===== src/rtl/seq_shift_add_multiplier.sv =====
// Sequential shift-and-add multiplier: one multiplier bit per cycle, fixed WIDTH-cycle latency,
// optional two's-complement operands handled as sign + magnitude.
//   state | meaning
//   IDLE  | waiting for an operand set, in_ready high
//   CALC  | WIDTH cycles of shift-and-add on the captured magnitudes
//   DONE  | product valid, held until out_ready
module seq_shift_add_multiplier #(
    parameter int WIDTH     = 8,
    parameter bit SIGNED_EN = 1'b1
) (
    input  logic               clk,
    input  logic               rst,
    input  logic               in_valid,
    output logic               in_ready,
    input  logic [WIDTH-1:0]   a,
    input  logic [WIDTH-1:0]   b,
    input  logic               signed_mode,
    output logic               out_valid,
    input  logic               out_ready,
    output logic [2*WIDTH-1:0] product,
    output logic               busy
);

    localparam int PW = 2 * WIDTH;
    localparam int CW = $clog2(WIDTH);
    localparam logic [CW-1:0] CNT_LAST = CW'(WIDTH - 1);

    typedef enum logic [1:0] {
        IDLE,
        CALC,
        DONE
    } state_t;

    state_t          state_q, state_d;
    logic [CW-1:0]   cnt_q, cnt_d;
    logic [PW-1:0]   mcand_q, mcand_d;
    logic [WIDTH-1:0] mplier_q, mplier_d;
    logic [PW-1:0]   acc_q, acc_d;
    logic [PW-1:0]   product_q, product_d;
    logic            neg_q, neg_d;

    logic            mode_signed;
    logic            a_neg;
    logic            b_neg;
    logic [WIDTH-1:0] a_mag;
    logic [WIDTH-1:0] b_mag;
    logic [PW-1:0]   acc_sum;

    always_comb begin
        mode_signed = SIGNED_EN && signed_mode;
        a_neg       = mode_signed && a[WIDTH-1];
        b_neg       = mode_signed && b[WIDTH-1];
        // Negating the most negative value wraps to 2^(WIDTH-1), which is the correct magnitude.
        a_mag       = a_neg ? (~a + WIDTH'(1)) : a;
        b_mag       = b_neg ? (~b + WIDTH'(1)) : b;
        acc_sum     = mplier_q[0] ? (acc_q + mcand_q) : acc_q;
    end

    always_comb begin
        state_d   = state_q;
        cnt_d     = cnt_q;
        mcand_d   = mcand_q;
        mplier_d  = mplier_q;
        acc_d     = acc_q;
        product_d = product_q;
        neg_d     = neg_q;

        case (state_q)
            IDLE: begin
                if (in_valid) begin
                    mcand_d  = PW'(a_mag);
                    mplier_d = b_mag;
                    acc_d    = '0;
                    cnt_d    = '0;
                    // A zero operand always gives a positive result, so no negative-zero path exists.
                    neg_d    = (a_neg ^ b_neg) && (a != '0) && (b != '0);
                    state_d  = CALC;
                end
            end
            CALC: begin
                acc_d    = acc_sum;
                mcand_d  = mcand_q << 1;
                mplier_d = mplier_q >> 1;
                cnt_d    = cnt_q + CW'(1);
                if (cnt_q == CNT_LAST) begin
                    cnt_d     = '0;
                    product_d = neg_q ? (~acc_sum + PW'(1)) : acc_sum;
                    state_d   = DONE;
                end
            end
            DONE: begin
                if (out_ready) begin
                    state_d = IDLE;
                end
            end
            default: begin
                state_d = IDLE;
            end
        endcase
    end

    always_ff @(posedge clk or posedge rst) begin
        if (rst) begin
            state_q   <= IDLE;
            cnt_q     <= '0;
            mcand_q   <= '0;
            mplier_q  <= '0;
            acc_q     <= '0;
            product_q <= '0;
            neg_q     <= 1'b0;
        end else begin
            state_q   <= state_d;
            cnt_q     <= cnt_d;
            mcand_q   <= mcand_d;
            mplier_q  <= mplier_d;
            acc_q     <= acc_d;
            product_q <= product_d;
            neg_q     <= neg_d;
        end
    end

    // in_ready is gated by rst so it reads low in reset yet allows acceptance on the first edge after.
    assign in_ready  = (state_q == IDLE) && !rst;
    assign out_valid = (state_q == DONE);
    assign busy      = (state_q != IDLE);
    assign product   = product_q;

endmodule


===== config.mk =====
export PLATFORM = asap7
export DESIGN_NAME = seq_shift_add_multiplier
export DESIGN_NICKNAME = d
export VERILOG_FILES = /design/src/rtl/seq_shift_add_multiplier.sv
export SDC_FILE = /design/constraint.sdc
export NUM_CORES = 1
export LEC_CHECK = 0
export BUFFER_PORTS_ARGS = -buffer_cell BUFx2_ASAP7_75t_R
export CAP_MARGIN = 20
export CORE_ASPECT_RATIO = 1.4
export CORE_MARGIN = 1.2
export CORE_UTILIZATION = 45
export CORNER = TC
export DETAILED_ROUTE_END_ITERATION = 8
export HOLD_SLACK_MARGIN = 15.0
export PLACE_DENSITY = 0.65
export SLEW_MARGIN = 20
export SYNTH_ARGS = -nofsm -noshare
export SYNTH_HDL_FRONTEND = slang
export SYNTH_SLANG_ARGS = --single-unit

===== constraint.sdc =====
# times in ps, capacitances in fF
create_clock -name clk -period 425 [get_ports clk]
set_input_delay 63.75 -clock clk [delete_from_list [all_inputs] [get_ports clk]]
set_output_delay 63.75 -clock clk [all_outputs]
set_load 2 [all_outputs]

=== Yosys cells after proc, flatten, opt, wreduce, memory -nomap -nowiden ===
Cells that the tools add are included.
Widths: inputs -> output; s select.

* Input port bits: 21
* Output and inout bits: 19
* Register bits after elaboration: 62

* Bitwise gates (word level): 4
* Equal/unequal tests: 6
* Mux-type cells: 17
* Reduce and logical (&&, ||, !) cells: 15
* $add $sub $neg: 5

{| class="wikitable"
|+ Operator list
! operator !! count
|-
| $mux 16 || 4
|-
| $pmux 16 s2 || 2
|-
| $mux 8 || 3
|-
| $add 16x1->16 const B || 1
|-
| $add 16x16->16 || 1
|-
| $add 8x1->8 const B || 2
|-
| $not 16->16 || 1
|-
| $not 8->8 || 2
|-
| $pmux 8 s2 || 1
|-
| $reduce_bool 8->1 || 2
|-
| $mux 2 || 3
|-
| $mux 3 || 2
|-
| $pmux 2 s3 || 1
|-
| $pmux 3 s2 || 1
|-
| $reduce_and 2->1 || 3
|-
| $logic_and 1x1->1 || 5
|-
| $ne 2x2->1 const B || 2
|-
| $reduce_bool 2->1 || 2
|-
| $add 3x1->3 const B || 1
|-
| $eq 3x3->1 const B || 1
|-
| $reduce_and 3->1 || 1
|-
| $eq 2x1->1 const B || 1
|-
| $eq 2x2->1 const B || 1
|-
| $logic_not 2->1 || 1
|-
| 3 further kinds || 3
|}

=== Depth between registers and ports, before layout ===
Gate-level depths: netlist of the first run.

* Word-level depth: 5
* Depth in mapped cells: 12

=== Worst setup path before layout of the first run ===
No wires, ideal clock.

* Path kind: register -> register
* From: register acc_q[0]
* To: register product_q[15] (netlist: product[15])
* Setup slack: -38.2 ps
* Cell stages (with the launch flop): 13
* Data arrival time: 435.6 ps
* Path buffers: 1
* Period minus slack after synthesis: 463.2 ps
* Cells stage by stage: DFFASRHQNx1 -> BUFx2 -> NOR2x1 -> FAx1 -> OAI21x1 -> AOI221x1 -> OA31x2 -> OR4x1 -> AO32x1 -> OA31x2 -> OR5x1 -> AND5x1 -> AOI221x1

* Cells in the longest elaborated chain, start to end: 5

{| class="wikitable"
|+ Ends and longest elaborated chain
! item !! line !! source
|-
| start, declared || 38 || <nowiki>logic [PW-1:0] acc_q, acc_d;</nowiki>
|-
| start signal, assigned || 108 || <nowiki>acc_q <= '0;</nowiki>
|-
| start signal, assigned || 116 || <nowiki>acc_q <= acc_d;</nowiki>
|-
| $add 16x16->16 || 56 || <nowiki>acc_sum = mplier_q[0] ? (acc_q + mcand_q) : acc_q;</nowiki>
|-
| $mux 16 (*) || 56 ||
|-
| $not 16->16 || 87 || <nowiki>product_d = neg_q ? (~acc_sum + PW'(1)) : acc_sum;</nowiki>
|-
| $add 16x1->16 || 87 ||
|-
| $mux 16 (*) || 87 ||
|-
| end signal, assigned || 117 || <nowiki>product_q <= product_d;</nowiki>
|-
| end, declared || 39 || <nowiki>logic [PW-1:0] product_q, product_d;</nowiki>
|}

Mark *: on every way between the ends. The rest lies on a longest branch, timed or not.
A chain may end at the register's enable or synchronous reset.

=== Worst setup path after layout of the first run ===
Same ends and word-level chain as after synthesis.

==> results of run 1 <==
-- Yosys cell counts, types with 4 or more instances --
| cell type | number | area [µm²] |
|---|---|---|
| AO32x1 | 14 | 1.633 |
| OR3x1 | 21 | 1.837 |
| NAND2x1 | 44 | 3.849 |
| XOR2x2 | 16 | 2.566 |
| AND3x1 | 20 | 1.750 |
| AO211x2 | 5 | 1.166 |
| OAI21x1 | 28 | 3.266 |
| OR2x2 | 15 | 1.312 |
| OAI22x1 | 15 | 2.187 |
| AND5x1 | 6 | 0.6998 |
| AND2x2 | 24 | 2.100 |
| AOI21x1 | 7 | 0.8165 |
| AOI211x1 | 9 | 1.575 |
| XNOR2x2 | 30 | 4.811 |
| DFFASRHQNx1 | 62 | 23.50 |
| OR5x1 | 6 | 0.6998 |
| BUFx2 | 39 | 2.843 |
| INVx1 | 48 | 2.100 |
| NAND3x1 | 5 | 0.8019 |
| AO21x1 | 27 | 2.362 |
| BUFx3 | 7 | 0.6124 |
| OR4x1 | 15 | 1.531 |
| OA31x2 | 4 | 0.8748 |
| AND4x1 | 7 | 0.7144 |
| NOR2x1 | 23 | 2.012 |
| AOI221x1 | 5 | 1.021 |
| OA21x2 | 21 | 2.143 |
| AO221x1 | 20 | 2.916 |
| OA211x2 | 16 | 1.866 |
-- metal layers --
metal	vias up	track usage	wire length, µm
M7	-	0	0
M6	0	0	0
M5	0	0.01775	24
M4	30	0.01725	95
M3	253	0.2292	1094
M2	3491	0.1657	560
M1	2320	-	-
-- worst reg2reg max path, delay by kind of cell, from the launching register on --
kind                       cells  stage delay, ps
AOI/OAI and AO/OA              6             179
and+or+nand+nor                4             136
DFF                            1              66
adders and majority gates      1              28
-- timing repair --
action                                 4_1_cts  5_1_grt
setup endpoints to repair                    5        7
endpoints found under the hold margin        0        0
gates resized for setup                      1        3
pin swaps                                    7        7
setup buffers                                2        2
-- cell type report --
| cell class | instances | area [µm²] | area share |
|---|---|---|---|
| multi-input combinational | 420 | 49.47 | 0.5309 |
| sequential | 62 | 23.50 | 0.2522 |
| timing repair buffer | 118 | 10.16 | 0.1091 |
| tap | 114 | 3.324 | 0.03568 |
| tie | 62 | 2.712 | 0.02910 |
| inverter | 48 | 2.129 | 0.02284 |
| clock buffer | 13 | 1.604 | 0.01721 |
| clock inverter | 3 | 0.2770 | 0.002973 |
-- through the flow --
step / total power, µW / area [µm²]
detailed placement: 1747 / 90.85
floorplan: 1465 / 81.72
global placement: 1729 / 90.85
CTS: 1892 / 92.92
finish: 1900 / 93.18
global route: 1971 / 93.18
-- how the worst max path moves through the flow --
stage / cells after the start / endpoint
2_1_floorplan: 11 / product[15]
3_3_place_gp: 11 / product[15]
3_5_place_dp: 11 / product[15]
4_1_cts: 11 / product[15]
5_1_grt: 11 / product[15]
6_report: 11 / product[15]
-- sequential cells by signal (all words and copies together) (netlist names) --
signal	flops
acc_q	16
mcand_q	16
product	16
mplier_q	8
cnt_q	3
state_q	2
neg_q	1
-- logic make-up (layout without fill, tap and decap cells) --
kind of cell / count (synthesis) / count (layout) / share of synthesized area
AOI/OAI and AO/OA: 183 / 183 / 0.3021
xor gates and xnor gates: 46 / 46 / 0.09355
other: 1 / 62 / 0.0005546
adders and majority gates: 4 / 4 / 0.007580
DFF: 62 / 62 / 0.2980
and+or+nand+nor: 187 / 187 / 0.2207
buffers and inverters: 98 / 182 / 0.07746
-- power by group through the flow --
| stage | sequential (µW) | combinational [µW] | clock, µW |
|---|---|---|---|
| after detailed placement | 384 | 1360 | 0 |
| after CTS | 376 | 1370 | 143 |
| after global routing | 381 | 1440 | 149 |
| final | 375 | 1380 | 142 |
| after global placement | 382 | 1350 | 0 |
| after floorplan | 335 | 1130 | 0 |
==> results.md, run 1 <==
- Final min period: 427.6 ps
- Unique cell type count in the Yosys netlist: 42
- Die area: 245.4 µm²
- CP arrival: 473 ps
- Commonest non-fill, non-tap cells in the layout: BUFx3, DFFASRHQNx1, TIEHIx1
- Pint: 1051 µW
- HPWL Detailed: 1399 µm
- Most common cell after layout, fill and taps aside: BUFx3
- CTS Root Cell: BUFx4
- Final core occ: 0.5443
- Outcome: finished with violations
- Starting Density: 0.4607
- Slew Limit Fails: 0
- Pwr dens: 20390 nW/µm²
- FMAX: 2339 MHz
- WHS Path Cells: 3
- Max-Slew Margin vs Limit: 0.3784
- Number of port buffers: 39
- Dpl cells: 820
- Clock power share: 0.075
- Routability cong.: 0.5759
- IO Count: 40
- Net switching power: 848.9 µW
- Worst skew pair latency: 64 ps
- GR Overflow Total: 0
- Crit share post-route: 1.006
- CP top delay family: compound AO/OA/AOI/OAI gates
- R2R depth: 11
- Routed Antenna Nets: 0
- Post-Route Skew: 4.263 ps
- Worst slew pin tran: 198.9 ps
- Sw Share: 0.4467
- Worst path bufs/invs: 0
- Crit path capture type: register
- Flop pwr share: 0.197
- First-pass GRT wire length: 2842 µm
- DRT iter0 DRCs: 148
- FFs w/ async S/R, synth: 1.000
- Critical path fanouts, max: 5
- Layout area overhead: 18.16%
- Hold WC Path Type: in2reg
- Clock slew at reported path FFs: 23 ps
- Vias in the first global route: 5942
- Setup ws final: -2.565 ps
- Setup Crit Path Kind: reg2reg
- Number of failing hold endpoints at the final stage: 0
- Via density: 7.255
- RSZ-0062 raised after global routing: yes
- Synth Cell Area: 78.86 µm²
- Fillers: 957
- CTS Buf Count: 9
- DRT Pass-1 Iters: 4
- Yosys warns: 1
- Cell breakdown of the critical path: NOR2x1, FAx1, OAI21x1, AOI221x1, OA31x2, OR4x1, AO32x1, OA31x2, OR5x1, AND5x1, AOI221x1
- WL per Instance: 2.112 µm
- Syn avg cell area: 0.1357 µm²
- Combinational share of power: 0.728
- Worst hold endpoint: state_q[1]
- Synth Instances: 581
- Synthesized flop and latch total: 62
- CTS tree: done
- Gr usage total: 0.09045
- CP Launch Point: acc_q[0]
- Core area: 171.2 µm²
- Most used DFF post-synth: DFFASRHQNx1
- Die X: 13.59 µm
- Routed vias: 6094
- CP max stage cell: DFFASRHQNx1
- Worst path max stage delay: 66 ps
- Pleak: 0.06538 µW
- N_diodes: 0
- Seq/Total Area, Yosys: 0.2980
- Fin Hold WS: 22.59 ps
- Hold Startpoint: out_ready
- Reg-to-Reg End: product[15]
- Failing checks: setup timing
- Worst EP required: 470 ps
- Nets: 743
- Place WS: -6.901 ps
- Reg2reg setup slack: -3 ps
- Die height: 18.06 µm
- Cts hold-fix bufs: 0
- Clock buffer depth: 2
- CP startpoint kind: register
- Max-Cap Viols: 0
- Maximum vdd drop: 7.661 mV
- Worst r2r src: acc_q[0]
- Largest net degree at the start of global routing: 43
- FP Rows: 57
- Final WL: 1774 µm
- Non-Filler Instances: 840
- DRC Markers: 0
- Number of clock sinks: 62
- Final Setup Violations: 1
- H-tree levels: 3
- Setup_tns: -2.565 ps
- Share of layout cells above drive strength 1: 0.3871
Power figures use the tool's default switching activity.
==> inputs of run 2 (changes only) <==
- PLACE_DENSITY: 0.65 -> 0.62
- clock period: 425 -> 450 ps (I/O delays scaled with it)
==> run 2 against run 1 <==
Effect of this change: non-clock buffer count is 29 lower; flip-flop and latch count stayed put; clock-buffer cell count is 2 lower; clock power is 13% lower; clock skew hardly changed; the run now ends clean; maximum frequency is 3.1% lower; total power is 11% lower; utilization is 1.5 points lower; hold slack better by 2.1 ps; global-route usage is 0.30 points lower.
==> results.md, run 2 (synthesized netlist as in run 1, its figures left out) <==
- Outcome: complete, no violations (was finished with violations)
- Via density: 7.416 (was 7.255)
- Pleak: 0.06130 µW (was 0.06538 µW)
- N_diodes: 0 (unchanged)
- WL per Instance: 2.121 µm (was 2.112 µm)
- Gr usage total: 0.08749 (was 0.09045)
- Die area: 245.4 µm² (unchanged)
- Crit path capture type: register (unchanged)
- Total Power: 1700 µW (was 1900 µW)
- Layout area overhead: 14.92% (was 18.16%)
- Fillers: 943 (was 957)
- Pwr dens: 18760 nW/µm² (was 20390 nW/µm²)
- Routed Antenna Nets: 0 (unchanged)
- IO Count: 40 (unchanged)
- Fin Hold WS: 24.66 ps (was 22.59 ps)
- Worst slew pin tran: 150.4 ps (was 198.9 ps)
- Vias in the first global route: 5564 (was 5942)
- Nets: 714 (was 743)
- Maximum vdd drop: 6.722 mV (was 7.661 mV)
- FMAX: 2265 MHz (was 2339 MHz)
- CP arrival: 489 ps (was 473 ps)
- GR Overflow Total: 0 (unchanged)
- Crit share post-route: 0.9810 (was 1.006)
- HPWL Detailed: 1347 µm (was 1399 µm)
- Worst skew pair latency: 65 ps (was 64 ps)
- FP Rows: 57 (unchanged)
- Fin area: 90.63 µm² (was 93.18 µm²)
- Post-Route Skew: 4.287 ps (was 4.263 ps)
- Cts hold-fix bufs: 0 (unchanged)
- Die X: 13.59 µm (unchanged)
- Share of layout cells above drive strength 1: 0.3587 (was 0.3871)
- First-pass GRT wire length: 2747 µm (was 2842 µm)
- Core area: 171.2 µm² (unchanged)
- CTS Buf Count: 9 (unchanged)
- Setup_tns: 0 ps (was -2.565 ps)
- Final core occ: 0.5294 (was 0.5443)
- DRC Markers: 0 (unchanged)
- Number of failing hold endpoints at the final stage: 0 (unchanged)
- Setup Crit Path Kind: reg2reg (unchanged)
- Routed vias: 6014 (was 6094)
- Final WL: 1720 µm (was 1774 µm)
- Commonest non-fill, non-tap cells in the layout: DFFASRHQNx1, TIEHIx1, INVx1 (was BUFx3, DFFASRHQNx1, TIEHIx1)
- CTS Root Cell: BUFx4 (unchanged)
- Hold WC Path Type: in2reg (unchanged)
- Routability cong.: 0.5777 (was 0.5759)
- CP startpoint kind: register (unchanged)
- CTS tree: done (unchanged)
- Critical path fanouts, max: 5 (unchanged)
- Max-Cap Viols: 0 (unchanged)
- Slew Limit Fails: 0 (unchanged)
- Max-Slew Margin vs Limit: 0.5299 (was 0.3784)
- Starting Density: 0.4607 (unchanged)
- DRT iter0 DRCs: 175 (was 148)
- DRT Pass-1 Iters: 6 (was 4)
- Largest net degree at the start of global routing: 33 (was 43)
- Final min period: 441.4 ps (was 427.6 ps)
- Clock slew at reported path FFs: 23 ps (about the same)
- H-tree levels: 3 (unchanged)
- Number of port buffers: 39 (unchanged)
- Placed Area: 87.41 µm² (was 90.85 µm²)
- Die height: 18.06 µm (unchanged)
- RSZ-0062 raised after global routing: yes (unchanged)
- Worst EP required: 498 ps (was 470 ps)
- Final Setup Violations: 0 (was 1)
- Number of clock sinks: 62 (unchanged)
- Clock buffer depth: 2 (unchanged)
-- run 2: cell types whose count changed in the layout (fill, tap and decap cells not counted) --
cell	change
AND3x2	-1
AND3x4	+1
AO21x1	+1
AO21x2	-1
BUFx10	-2
BUFx3	-28
BUFx6f	-1
CKINVDCx5p33	+1
INVx3	+1
INVx4	-2
INVx5	+2
NAND2x1	+1
NAND2x2	-1
-- run 2: final cells by class --
type / instances / area [µm²] / area share
clock inverters: 5 / 0.6998 / 0.007722
well taps: 114 / 3.324 / 0.03668
clock buffers: 11 / 1.196 / 0.01319
inverters: 48 / 2.129 / 0.02349
tie cells: 62 / 2.712 / 0.02992
repair buffers: 89 / 7.567 / 0.08349
multi-input cells: 420 / 49.50 / 0.5462
flip-flops and latches: 62 / 23.50 / 0.2593
-- run 2: metal layers --
layer	wire [µm]	up-vias	share of wire	global-route usage
M1	-	2262	-	-
M2	546	3430	0.32	0.1623
M3	1037	286	0.60	0.2150
M4	103	36	0.060	0.01873
M5	32	0	0.019	0.02174
M6	0	0	0	0
M7	0	-	0	0
-- run 2: metrics by stage --
stage                     std cells  setup WS, ps
final                           811         8.556
after global routing            811        -2.842
after CTS                       798         2.655
after detailed placement        782         4.448
after global placement          782         8.888
after floorplan                 642        -1.341
-- run 2: critical path, cell delays in order (launching register included) --
cell	delay [ps]
DFFASRHQNx1	67
NOR2x1	19
FAx1	28
OAI21x1	23
AOI221x1	52
OA31x2	37
OR4x1	41
AO32x1	34
OA31x2	31
AO21x1	34
XOR2x2	38
AO21x1	19
-- run 2: power breakdown --
group          total (µW)  internal (µW)  switching (µW)
clock                 124           54.0            70.2
sequential            370            269             101
combinational        1210            596             611
total                1700            918             782
-- run 2: worst paths after layout --
path                              from     endpoint  slack (ps)  cells past startpoint
max in group asynchronous          rst   mcand_q[6]         292                      3
setup reg to reg            mcand_q[0]  product[10]           9                     11
min in group asynchronous          rst   product[1]          32                      2
setup / recovery            mcand_q[0]  product[10]           9                     11
hold / removal                    a[0]   mcand_q[0]          25                      2
hold reg to reg            mplier_q[4]  mplier_q[4]          55                      1
-- run 2: repair_timing --
action / 4_1_cts / 5_1_grt
resized for setup: 0 / 4
setup buffers: 0 / 13
endpoints found under the setup margin: 0 / 7
==> inputs of run 3 (changes only) <==
- ABC_AREA: default -> 1
==> run 3 against run 2 <==
Effect of this change: critical endpoint is now product[13]; hold slack better by 0.11 ps; clock-buffer cell count down 1; maximum frequency up 3.6%; final cell count down 2.5%; total power down 15%; critical path depth up 2; wire length down 22%; sequential power down 8.1%; synthesized area down 7.7%.
==> results.md, run 3 <==
- M2 wire length: 504 µm (was 546 µm)
- Fillers: 916 (was 943)
- Routed vias: 4963 (was 6014)
- Flop pwr share: 0.236 (was 0.217)
- Fin Hold WS: 24.77 ps (was 24.66 ps)
- Vias in the first global route: 4821 (was 5564)
- Largest net degree at the start of global routing: 43 (was 33)
- Syn avg cell area: 0.1275 µm² (was 0.1357 µm²)
- Unique cell type count in the Yosys netlist: 35 (was 42)
- Place WS: 2.771 ps (was 4.448 ps)
- Synth top area share: 0.3229 (was 0.2980)
- Gr usage total: 0.07457 (was 0.08749)
- Pint: 727.0 µW (was 918.3 µW)
- Combinational share of power: 0.681 (was 0.710)
- DRT Pass-1 Iters: 3 (was 6)
- Layout area overhead: 13.48% (was 14.92%)
- Leading area contributor after synthesis: DFFASRHQNx1 (unchanged)
- Outcome: complete, no violations (unchanged)
- First-pass GRT wire length: 2236 µm (was 2747 µm)
- Critical path fanouts, max: 5 (unchanged)
- Synth Instances: 571 (was 581)
- Number of port buffers: 39 (unchanged)
- Routability cong.: 0.5881 (was 0.5777)
- Fin area: 82.60 µm² (was 90.63 µm²)
- Clock power share: 0.083 (was 0.073)
- Most used DFF post-synth: DFFASRHQNx1 (unchanged)
- CTS tree: done (unchanged)
- Commonest non-fill, non-tap cells in the layout: INVx1, DFFASRHQNx1, TIEHIx1 (was DFFASRHQNx1, TIEHIx1, INVx1)
- FFs w/ async S/R, synth: 1.000 (unchanged)
- CP startpoint kind: register (unchanged)
- Maximum vdd drop: 5.068 mV (was 6.722 mV)
- Worst EP required: 497 ps (was 498 ps)
- H-tree levels: 3 (unchanged)
- Slew Limit Fails: 0 (unchanged)
- N_diodes: 0 (unchanged)
- DRC Markers: 0 (unchanged)
- Routed Antenna Nets: 0 (unchanged)
- Area occupied by multi-input gates: 42.03 µm² (was 49.50 µm²)
- FP Rows: 55 (was 57)
- Setup ws final: 23.95 ps (was 8.556 ps)
- Seq/Total Area, Yosys: 0.3229 (was 0.2980)
- Hold WC Path Type: in2reg (unchanged)
- Final min period: 426.1 ps (was 441.4 ps)
- IO Count: 40 (unchanged)
- FMAX: 2347 MHz (was 2265 MHz)
- WL per Instance: 1.707 µm (was 2.121 µm)
- Pwr dens: 17470 nW/µm² (was 18760 nW/µm²)
- Die area: 229.4 µm² (was 245.4 µm²)
- Max-Cap Viols: 0 (unchanged)
- Most numerous cell in the Yosys netlist: INVx1 (was DFFASRHQNx1)
- Die height: 17.45 µm (was 18.06 µm)
- Worst skew pair latency: 64 ps (was 65 ps)
- CTS Buf Count: 9 (unchanged)
- Number of failing hold endpoints at the final stage: 0 (unchanged)
- Net switching power: 716.2 µW (was 782.1 µW)
- Synthesized flop and latch total: 62 (unchanged)
- Synth Cell Area: 72.78 µm² (was 78.86 µm²)
- Share of layout cells above drive strength 1: 0.2482 (was 0.3587)
- Synth area leaders: DFFASRHQNx1, OAI21x1, NOR2x1 (was DFFASRHQNx1, XNOR2x2, NAND2x1)
- Placed Area: 80.35 µm² (was 87.41 µm²)
- Register Area: 23.50 µm² (unchanged)
- Starting Density: 0.4584 (was 0.4607)
- Final WL: 1350 µm (was 1720 µm)
- Setup_tns: 0 ps (unchanged)
- M3 WL: 731 µm (was 1037 µm)
- Core area: 158.8 µm² (was 171.2 µm²)
- Top Metal Used: M5 (unchanged)
- Setup Crit Path Kind: reg2reg (unchanged)
- Final Setup Violations: 0 (unchanged)
- Routed wire length on M4: 90 µm (was 103 µm)
- Total Power: 1443 µW (was 1700 µW)
- RSZ-0062 raised after global routing: no (was yes)
- Clock buffer depth: 2 (unchanged)
- CTS Root Cell: BUFx4 (unchanged)
- DRT iter0 DRCs: 95 (was 175)
- GR Overflow Total: 0 (unchanged)
- Clock slew at reported path FFs: 24 ps (was 23 ps)
- Worst slew pin tran: 187.6 ps (was 150.4 ps)
- Top cells by count, synth: INVx1, DFFASRHQNx1, NOR2x1 (was DFFASRHQNx1, INVx1, NAND2x1)
- Crit path capture type: register (unchanged)
- Nets: 698 (was 714)
- Die X: 13.15 µm (was 13.59 µm)
- Crit share post-route: 0.9468 (was 0.9810)
- HPWL Detailed: 1090 µm (was 1347 µm)
- Yosys warns: 1 (unchanged)
- Pleak: 0.05423 µW (was 0.06130 µW)
- Most common cell after layout, fill and taps aside: INVx1
- Via density: 6.274 (was 7.416)
- Sw Share: 0.4962 (was 0.4599)
- Number of clock sinks: 62 (unchanged)
- Max-Slew Margin vs Limit: 0.4138 (was 0.5299)
- CP arrival: 473 ps (was 489 ps)
- Post-Route Skew: 5.174 ps (was 4.287 ps)
## run 3: path summary, 6_finish.rpt
path | cells past startpoint | endpoint | startpoint | slack (ps)
min reg2reg | 1 | mplier_q[4] | mplier_q[4] | 56
max | 13 | product[13] | acc_q[0] | 24
max in group asynchronous | 3 | product[11] | rst | 288
max reg2reg | 13 | product[13] | acc_q[0] | 24
min in group asynchronous | 2 | mplier_q[7] | rst | 47
min | 3 | state_q[1] | out_ready | 25
## run 3: area by class of cell
type / instances / share of cell area
Clock buffer: 10 / 0.01359
Clock inverter: 6 / 0.006531
Inverter: 105 / 0.05631
Multi-Input combinational cell: 375 / 0.5089
Sequential cell: 62 / 0.2846
Tap cell: 110 / 0.03883
Tie cell: 62 / 0.03283
Timing Repair Buffer: 61 / 0.05843
## run 3: repair_timing
action,CTS,global route
gates resized for setup,0,1
endpoints found under the hold margin,0,0
endpoints found under the setup margin,0,7
setup buffers,0,6
hold buffers,0,0
## run 3: worst max-delay path, cell delays in order (launching register included)
cell and delay (ps):
DFFASRHQNx1 76, NOR2x2 21, FAx1 78, OA21x2 35, NAND2x2 16, NOR2x2 17
NAND2x2 18, NOR2x2 18, NAND2x2 19, NOR3x2 20, AO21x2 41, NAND2x2 21
OAI21x1 14, AOI21x1 12
## run 3: through the flow
stage               instances    util
floorplan                 632       -
global placement          769  0.5061
detailed placement        769  0.5061
CTS                       785  0.5165
global route              791  0.5202
finish                    791  0.5202
## run 3: power groups by stage
stage,registers [µW],clock network (µW),logic (µW)
after floorplan,319,0,903
after global placement,344,0,970
after detailed placement,346,0,978
after CTS,342,122,979
after global routing,346,127,1040
final,340,120,983
## run 3: routing by layer
metal | up-vias | track usage
M3 | 188 | 0.1662
M4 | 24 | 0.02052
M7 | - | 0
M5 | 0 | 0.01762
M1 | 2000 | -
M2 | 2751 | 0.1546
M6 | 0 | 0
## run 3: kinds of logic (layout without fill, tap and decap cells)
logic type,count (synthesis),count (layout),synth area share
AO/OA/AOI/OAI,192,192,0.3007
XOR/XNOR,35,35,0.07752
adder cells (fa/ha/maj),2,2,0.004607
buffers and inverters,133,182,0.09976
flip-flops,62,62,0.3229
other,1,62,0.0006010
AND/OR/NAND/NOR,146,146,0.1939
